**config.mk**
```make
export PLATFORM = asap7
export DESIGN_NAME = mem_wb_stage
export DESIGN_NICKNAME = d
export VERILOG_FILES = /design/src/rtl/mips_pkg.sv /design/src/rtl/memwb_reg.sv /design/src/rtl/mem_wb_stage.sv
export SDC_FILE = /design/constraint.sdc
export NUM_CORES = 1
export LEC_CHECK = 0
export ABC_CLOCK_PERIOD_IN_PS = 150
export BUFFER_PORTS_ARGS = -buffer_cell BUFx4_ASAP7_75t_R
export CAP_MARGIN = 25
export CORE_UTILIZATION = 45
export CORNER = BC
export CTS_BUF_LIST = BUFx16f_ASAP7_75t_R
export CTS_CLUSTER_DIAMETER = 25
export DETAILED_ROUTE_END_ITERATION = 7
export PLACE_DENSITY = 0.83
export SLEW_MARGIN = 25
export SYNTH_ARGS = -nofsm -noshare
export SYNTH_HDL_FRONTEND = slang
export SYNTH_SLANG_ARGS = --single-unit
export TNS_END_PERCENT = 30
```
**constraint.sdc**
```tcl
# times in ps, capacitances in fF
create_clock -name clk -period 150 [get_ports clk]
set_input_delay 30 -clock clk [delete_from_list [all_inputs] [get_ports clk]]
set_output_delay 30 -clock clk [all_outputs]
set_load 2 [all_outputs]
```
**src/rtl/mips_pkg.sv**
```systemverilog
`default_nettype none
// =====================================================================
// Module  : mips_pkg
// Brief   : Shared widths, memory-stage state encoding and helpers.
// Revision: 1.0
// =====================================================================
package mips_pkg;

    localparam int DEF_DATA_W      = 32;
    localparam int DEF_REG_W       = 5;
    localparam int DEF_TIMEOUT_CYC = 255;

    typedef enum logic [0:0] {
        IDLE = 1'b0,
        REQ  = 1'b1
    } mem_state_t;

    // Word accesses only: any set byte-offset bit is a misalignment.
    function automatic logic is_misaligned(input logic [1:0] byte_off);
        return byte_off != 2'b00;
    endfunction

endpackage
`default_nettype wire

```
**src/rtl/memwb_reg.sv**
```systemverilog
`default_nettype none
// =====================================================================
// Module  : memwb_reg
// Brief   : MEM/WB pipeline register; bubble clears control, data holds.
// Revision: 1.0
// =====================================================================
module memwb_reg
    import mips_pkg::*;
#(
    parameter int DATA_W = DEF_DATA_W,
    parameter int REG_W  = DEF_REG_W
) (
    input  logic              clk,
    input  logic              rst_n,
    input  logic              bubble_i,
    input  logic              regwrite_i,
    input  logic              memtoreg_i,
    input  logic [DATA_W-1:0] aluout_i,
    input  logic [REG_W-1:0]  writereg_i,
    input  logic              rdata_en_i,
    input  logic [DATA_W-1:0] rdata_i,
    output logic              regwrite_o,
    output logic              memtoreg_o,
    output logic [DATA_W-1:0] readdata_o,
    output logic [DATA_W-1:0] aluout_o,
    output logic [REG_W-1:0]  writereg_o
);

    logic              regwrite_q;
    logic              memtoreg_q;
    logic [DATA_W-1:0] readdata_q;
    logic [DATA_W-1:0] aluout_q;
    logic [REG_W-1:0]  writereg_q;

    always_ff @(posedge clk or negedge rst_n) begin
        if (!rst_n) begin
            regwrite_q <= 1'b0;
            memtoreg_q <= 1'b0;
            readdata_q <= '0;
            aluout_q   <= '0;
            writereg_q <= '0;
        end else if (bubble_i) begin
            regwrite_q <= 1'b0;
            memtoreg_q <= 1'b0;
        end else begin
            regwrite_q <= regwrite_i;
            memtoreg_q <= memtoreg_i;
            aluout_q   <= aluout_i;
            writereg_q <= writereg_i;
            if (rdata_en_i) begin
                readdata_q <= rdata_i;
            end
        end
    end

    assign regwrite_o = regwrite_q;
    assign memtoreg_o = memtoreg_q;
    assign readdata_o = readdata_q;
    assign aluout_o   = aluout_q;
    assign writereg_o = writereg_q;

endmodule
`default_nettype wire

```
**src/rtl/mem_wb_stage.sv**
```systemverilog
`default_nettype none
// =====================================================================
// Module  : mem_wb_stage
// Brief   : MIPS memory stage: dmem req/ack FSM, StallM, MEM/WB register.
//           Define MEM_TIMEOUT_EN to abort stalled accesses with mem_err.
// Revision: 1.0
// =====================================================================
module mem_wb_stage
    import mips_pkg::*;
#(
    parameter int DATA_W      = DEF_DATA_W,
    parameter int REG_W       = DEF_REG_W,
    parameter int TIMEOUT_CYC = DEF_TIMEOUT_CYC
) (
    input  logic              clk,
    input  logic              rst_n,
    input  logic              RegwriteM,
    input  logic              MemtoregM,
    input  logic              MemwriteM,
    input  logic [DATA_W-1:0] ALUoutM,
    input  logic [DATA_W-1:0] WritedataM,
    input  logic [REG_W-1:0]  WriteregM,
    output logic              dmem_req,
    output logic              dmem_we,
    output logic [DATA_W-1:0] dmem_addr,
    output logic [DATA_W-1:0] dmem_wdata,
    input  logic              dmem_ack,
    input  logic [DATA_W-1:0] dmem_rdata,
    output logic              StallM,
    output logic              mem_misalign,
    output logic              mem_err,
    output logic              RegwriteW,
    output logic              MemtoregW,
    output logic [DATA_W-1:0] ReaddataW,
    output logic [DATA_W-1:0] ALUoutW,
    output logic [REG_W-1:0]  WriteregW
);

    mem_state_t        state_q;
    logic              req_q;
    logic              we_q;
    logic [DATA_W-1:0] addr_q;
    logic [DATA_W-1:0] wdata_q;
    logic              misal_q;

    logic access;
    logic misal;
    logic complete;
    logic timeout;

    assign access   = MemtoregM | MemwriteM;
    assign misal    = access & is_misaligned(ALUoutM[1:0]);
    assign complete = (state_q == REQ) & dmem_ack;

`ifdef MEM_TIMEOUT_EN
    localparam int CNT_W = ($clog2(TIMEOUT_CYC + 1) > 8) ? $clog2(TIMEOUT_CYC + 1) : 8;

    logic [CNT_W-1:0] cnt_q;
    logic             err_q;

    // Fires in the TIMEOUT_CYC-th REQ cycle; a same-cycle ack takes priority.
    assign timeout = (state_q == REQ) & ~dmem_ack & (cnt_q == CNT_W'(TIMEOUT_CYC - 1));
    assign mem_err = err_q;
`else
    assign timeout = 1'b0;
    assign mem_err = 1'b0;
`endif

    // Gated by rst_n so the hazard unit sees the stall drop with the reset.
    assign StallM = rst_n & (((state_q == IDLE) & access & ~misal) |
                             ((state_q == REQ) & ~dmem_ack & ~timeout));

    always_ff @(posedge clk or negedge rst_n) begin
        if (!rst_n) begin
            state_q <= IDLE;
            req_q   <= 1'b0;
            we_q    <= 1'b0;
            addr_q  <= '0;
            wdata_q <= '0;
            misal_q <= 1'b0;
`ifdef MEM_TIMEOUT_EN
            cnt_q   <= '0;
            err_q   <= 1'b0;
`endif
        end else begin
            misal_q <= 1'b0;
`ifdef MEM_TIMEOUT_EN
            err_q   <= 1'b0;
`endif
            case (state_q)
                IDLE: begin
                    if (misal) begin
                        misal_q <= 1'b1;
                    end else if (access) begin
                        state_q <= REQ;
                        req_q   <= 1'b1;
                        we_q    <= MemwriteM;
                        addr_q  <= ALUoutM;
                        wdata_q <= WritedataM;
`ifdef MEM_TIMEOUT_EN
                        cnt_q   <= '0;
`endif
                    end
                end
                REQ: begin
                    if (dmem_ack) begin
                        state_q <= IDLE;
                        req_q   <= 1'b0;
                    end else if (timeout) begin
                        state_q <= IDLE;
                        req_q   <= 1'b0;
`ifdef MEM_TIMEOUT_EN
                        err_q   <= 1'b1;
`endif
                    end else begin
`ifdef MEM_TIMEOUT_EN
                        cnt_q   <= cnt_q + CNT_W'(1);
`endif
                    end
                end
                default: begin
                    state_q <= IDLE;
                    req_q   <= 1'b0;
                end
            endcase
        end
    end

    assign dmem_req     = req_q;
    assign dmem_we      = we_q;
    assign dmem_addr    = addr_q;
    assign dmem_wdata   = wdata_q;
    assign mem_misalign = misal_q;

    memwb_reg #(
        .DATA_W (DATA_W),
        .REG_W  (REG_W)
    ) u_memwb_reg (
        .clk        (clk),
        .rst_n      (rst_n),
        .bubble_i   (StallM),
        .regwrite_i (RegwriteM & ~misal & ~timeout),
        .memtoreg_i (MemtoregM),
        .aluout_i   (ALUoutM),
        .writereg_i (WriteregM),
        .rdata_en_i (complete),
        .rdata_i    (dmem_rdata),
        .regwrite_o (RegwriteW),
        .memtoreg_o (MemtoregW),
        .readdata_o (ReaddataW),
        .aluout_o   (ALUoutW),
        .writereg_o (WriteregW)
    );

endmodule
`default_nettype wire

```
==> After elaboration in Yosys (flattened, before gate mapping) <==
Index checks and enable logic that the tools add are counted.
{ "op_classes": {"n_eq_ne": 3, "n_reduce_logical": 4, "n_mux": 12, "bitwise_logic": 13} }
{ "ops": {"columns": ["cell", "n"], "rows": [
  ["2-to-1 mux 1 bit", 10],
  ["bitwise AND 1 bit", 7],
  ["!= test 2 bit, second input constant", 3],
  ["AND reduction 3 bit", 2],
  ["NOT 1 bit", 4],
  ["case mux 1 bit (2 select lines)", 2],
  ["OR 1 bit", 2],
  ["AND reduction 2 bit", 1],
  ["nonzero test 2 bit", 1]
]} }
{ "word_totals": {"register_bits": 139, "out_inout_bits": 140, "inputBits": 107, "word_cells": 43} }

==> Logic depth before layout (Yosys ltp) <==
{ "logic_depth": {"depth_word": 8, "ltp_mapped": 6, "mapped_depth_nobuf": 4} }

==> Modules after synthesis <==
From an unflattened synthesis, not the netlist that was laid out.
{ "hier_totals": {"hier_cells": 611, "hier_area_um2": 91.096} }
{ "by_module_without_submodules": {"columns": ["module", "seq_area_each_um2", "cells_each", "instances", "area_per_inst_um2"], "rows": [
  ["mem_wb_stage", 25.777, 309, 1, 46.014],
  ["memwb_reg", 26.915, 302, 1, 45.081]
]} }

==> Worst setup path before layout <==
Ideal clock, no wire load.
{ "synth_path": {"kind": "register to output", "startpoint": "register state_q", "endpoint": "output port StallM", "stages_incl_launch_ff": 6, "arrival_ps": 132.7, "setup_slack_ps": -12.7, "required_ps": 120.0, "n_path_buf": 1, "cell_sequence": "DFFASRHQNx1 -> BUFx2 -> OAI21x1 -> OA21x2 -> INVx1 -> AND2x2"} }
{ "synth_between": {"elab_chain_cells": 5, "word_cells_on_any_way": 6, "classes_between": "bitwise: 6"} }
{ "synth_lines": {"columns": ["item", "line_no", "source"], "rows": [
  ["start: declaration", "mem_wb_stage.sv:39", "mem_state_t state_q;"],
  ["start signal: assignment", "mem_wb_stage.sv:75", "state_q <= IDLE;"],
  ["start signal: assignment", "mem_wb_stage.sv:95", "state_q <= REQ;"],
  ["start signal: assignment", "mem_wb_stage.sv:107", "state_q <= IDLE;"],
  ["NOT 1 bit (no line)", null, null],
  ["bitwise AND 1 bit (2 in a row)", "mem_wb_stage.sv:70", "assign StallM = rst_n & (((state_q == IDLE) & access & ~misal) |"],
  ["OR 1 bit *", "mem_wb_stage.sv:70", null],
  ["bitwise AND 1 bit *", "mem_wb_stage.sv:70", null],
  ["end: declaration", "mem_wb_stage.sv:29", "output logic StallM,"]
]} }
Every way passes the cells marked *; elsewhere a longest branch is shown, timed or not.

==> Final worst setup path <==
Ends and elaborated chain as after synthesis.

==> results.json <==
{
  "outcome": "finished with violations",
  "violations": "negative setup slack",
  "swShare": 0.315,
  "hold_viol_final": 0,
  "rsz0062_at_grt": "true",
  "first_iter_violations": 286,
  "grt.total_usage": 0.120,
  "path_clk_slew_ps": 10,
  "layout-drive-gt1-share": 0.413,
  "cts_root_buf": "BUFx16f",
  "path_cells": "BUFx3 > OAI21x1 > OA21x2 > INVx2 > AND2x4 > BUFx6f",
  "crit_arrival_ps": 175,
  "synth_top_area_share": 0.499,
  "detail_route.wl_per_cell_um": 2.33,
  "vdd_drop_max_v": 0.0174,
  "clk_path_buf_depth": 2,
  "htreeDepth": 4,
  "synth_area_leaders": "DFFASRHQNx1 (50%), AND3x1 (14%), AO21x1 (7.8%)",
  "post-route-min-period_ps": 205,
  "place_area_um2": 142,
  "placementRows": 56,
  "initial_utilization": 0.457,
  "switching_power_mw": 1.68,
  "clock_sinks": 139,
  "cp-start-kind": "flip-flop",
  "firstDrtPassIters": 4,
  "leakagePower_nw": 90.8,
  "syn_area_um2": 106,
  "cp_num_buf_inv": 3,
  "p_per_area_mw_per_mm2": 33900,
  "grt.overflow.total": 0,
  "worstPathRequired_ps": 120,
  "place.gp.congestion": 0.559,
  "antennaDiodeCount": 0,
  "slew-limit-headroom": 0.719,
  "first_global_vias": 8769,
  "die_w_um": 17.3,
  "yosysUniqueCellTypes": 21,
  "setup-violations-final": 137,
  "setup_slack_ps": -54.6,
  "dp_hpwl_um": 2080,
  "hp-class": "in2reg",
  "ant_nets": 0,
  "critPathMaxFanout": 3,
  "holdWs_ps": 2.37,
  "postSynthAreaPerCell_um2": 0.134,
  "power_frac_seq": 0.308,
  "post-route-util": 0.681,
  "core_um2": 231,
  "endpoint_kind": "output port",
  "via_per_inst": 7.18,
  "area_delta_synth_final_pct": 48.8,
  "finalSetupTns_ps": -3621,
  "design_area_um2": 157,
  "io_buffer_count": 245,
  "finClkSkew_ps": 7.54,
  "clock_latency_ps": 48,
  "internal_power_mw": 3.65,
  "die_h_um": 17.3,
  "worst_slew_pin_slew_ps": 89.8,
  "grt_max_degree": 47,
  "cts_tree": "built",
  "drc": 0,
  "ys_ff_latch": 139,
  "fp.dieArea_um2": 300,
  "drt_wl_total_um": 3120,
  "path_delay_family": "flip-flops",
  "fmax_mhz": 4890,
  "fin_nets": 1322,
  "cap_violations": 0,
  "numCtsBuffers": 17,
  "yosysTopAreaCell": "DFFASRHQNx1",
  "max_stage_delay_ps": 45,
  "vias": 9617,
  "combPwrFrac": 0.355,
  "fin_crit_sh": 1.36,
  "io_pins": 247,
  "yosysSeqAreaShare": 0.499,
  "ys_warn_count": 1,
  "grt_pass1_wl_um": 4620,
  "power_frac_clock": 0.337,
  "syn-instance-count": 788,
  "setup.worst_path.class": "reg2out",
  "slew_viol_final": 0,
  "cpMaxStageDelayCell": "DFFASRHQNx1"
}
==> through the flow <==
stage / worst slack, ps / std cells / power, mW
after floorplan: -8.13 / 926 / 2.57
after global placement: -12.2 / 1273 / 3.34
after detailed placement: -13.5 / 1273 / 3.35
after CTS: -54.2 / 1324 / 5.23
after global routing: -60.9 / 1339 / 5.45
final: -54.6 / 1339 / 5.33
==> area by class of cell <==
type | instances | area (um^2)
fill | 1051 | 73.8
sequential | 139 | 52.7
multi-input combinational | 430 | 41.3
timing repair buffer | 345 | 40.3
inverter | 141 | 6.81
tie | 140 | 6.12
clock buffer | 17 | 5.45
tap | 112 | 3.27
clock inverter | 14 | 1.20
timing repair inverter | 1 | 0.102
==> placed cells by master (no fill, tap or decap), drive strengths merged <==
| master | synthesis | final |
|---|---|---|
| OA211 | 35 | 35 |
| TIELO | 1 | 1 |
| AND2 | 44 | 44 |
| OR5 | 35 | 35 |
| OR3 | 2 | 2 |
| OAI21 | 1 | 1 |
| AND5 | 35 | 35 |
| BUF | 76 | 362 |
| NOR2 | 3 | 3 |
| AND3 | 165 | 165 |
| TIEHI | 1 | 139 |
| OR2 | 3 | 3 |
| OR4 | 2 | 2 |
| NAND2 | 2 | 2 |
| INV | 141 | 156 |
| AND4 | 2 | 2 |
| OA21 | 7 | 7 |
| DFFASRHQN | 139 | 139 |
| AO21 | 94 | 94 |
==> power by group through the flow <==
stage                     Clock, mW  Sequential, mW  Combinational, mW
after floorplan                   0            1.64              0.928
after global placement            0            1.65               1.69
after detailed placement          0            1.65               1.70
after CTS                      1.79            1.63               1.80
after global routing           1.84            1.65               1.96
final                          1.79            1.64               1.89
==> routing by layer <==
metal,GRT usage,vias to the layer above,wire [um]
M2,0.278,5100,1020
M5,0.0444,4,172
M7,0,-,0
M4,0.0414,166,464
M1,-,3426,-
M3,0.232,919,1460
M6,0,2,0
==> registers in the layout (all words and copies together), names as in the netlist <==
signal and count:
dmem_addr 32, dmem_wdata 32, u_memwb_reg.aluout_o 32, u_memwb_reg.readdata_o 32, u_memwb_reg.writereg_o 5, dmem_req 1
dmem_we 1, mem_misalign 1, state_q 1, u_memwb_reg.memtoreg_o 1, u_memwb_reg.regwrite_o 1
==> timing repair <==
action,CTS,global route
setup buffers,8,8
hold buffers,0,0
gates cloned,13,8
resized for setup,108,130
endpoints found under the hold margin,0,0
pin swaps,22,98
endpoints found under the setup margin,175,211
==> cells in the mapped netlist <==
master / n
INVx1: 141
TIEHIx1: 1
AND5x1: 35
BUFx6f: 4
DFFASRHQNx1: 139
BUFx3: 2
NOR2x1: 3
OA21x2: 7
AND2x2: 44
TIELOx1: 1
BUFx2: 70
OR3x1: 2
OR5x1: 35
OR4x1: 2
OAI21x1: 1
NAND2x1: 2
AO21x1: 94
OR2x2: 3
OA211x2: 35
AND3x1: 165
AND4x1: 2
==> worst reg2reg max path, delay by kind of cell, from the launching register on <==
family	cells	stage delay (ps)
simple gates	3	53
buf+inv	4	68
flops	1	46
==> final timing paths <==
path                                             end  slack (ps)  cells past startpoint                 startpoint
max                                           StallM         -55                      6                    state_q
min                           u_memwb_reg.memtoreg_o           2                      2                  MemtoregM
max reg2reg                 u_memwb_reg.aluout_o[30]         -36                      7                    state_q
min reg2reg                u_memwb_reg.readdata_o[1]          47                      2  u_memwb_reg.readdata_o[1]
max in group asynchronous              dmem_addr[20]          85                      3                      rst_n
min in group asynchronous                    state_q           6                      2                      rst_n
==> cells by family after synthesis <==
group / after synthesis / synth area share
flops: 139 / 0.499
other cells: 2 / 0.000828
compound gates: 137 / 0.124
simple gates: 293 / 0.262
buf+inv: 217 / 0.114
No activity file was read; power rests on OpenSTA's default activity.
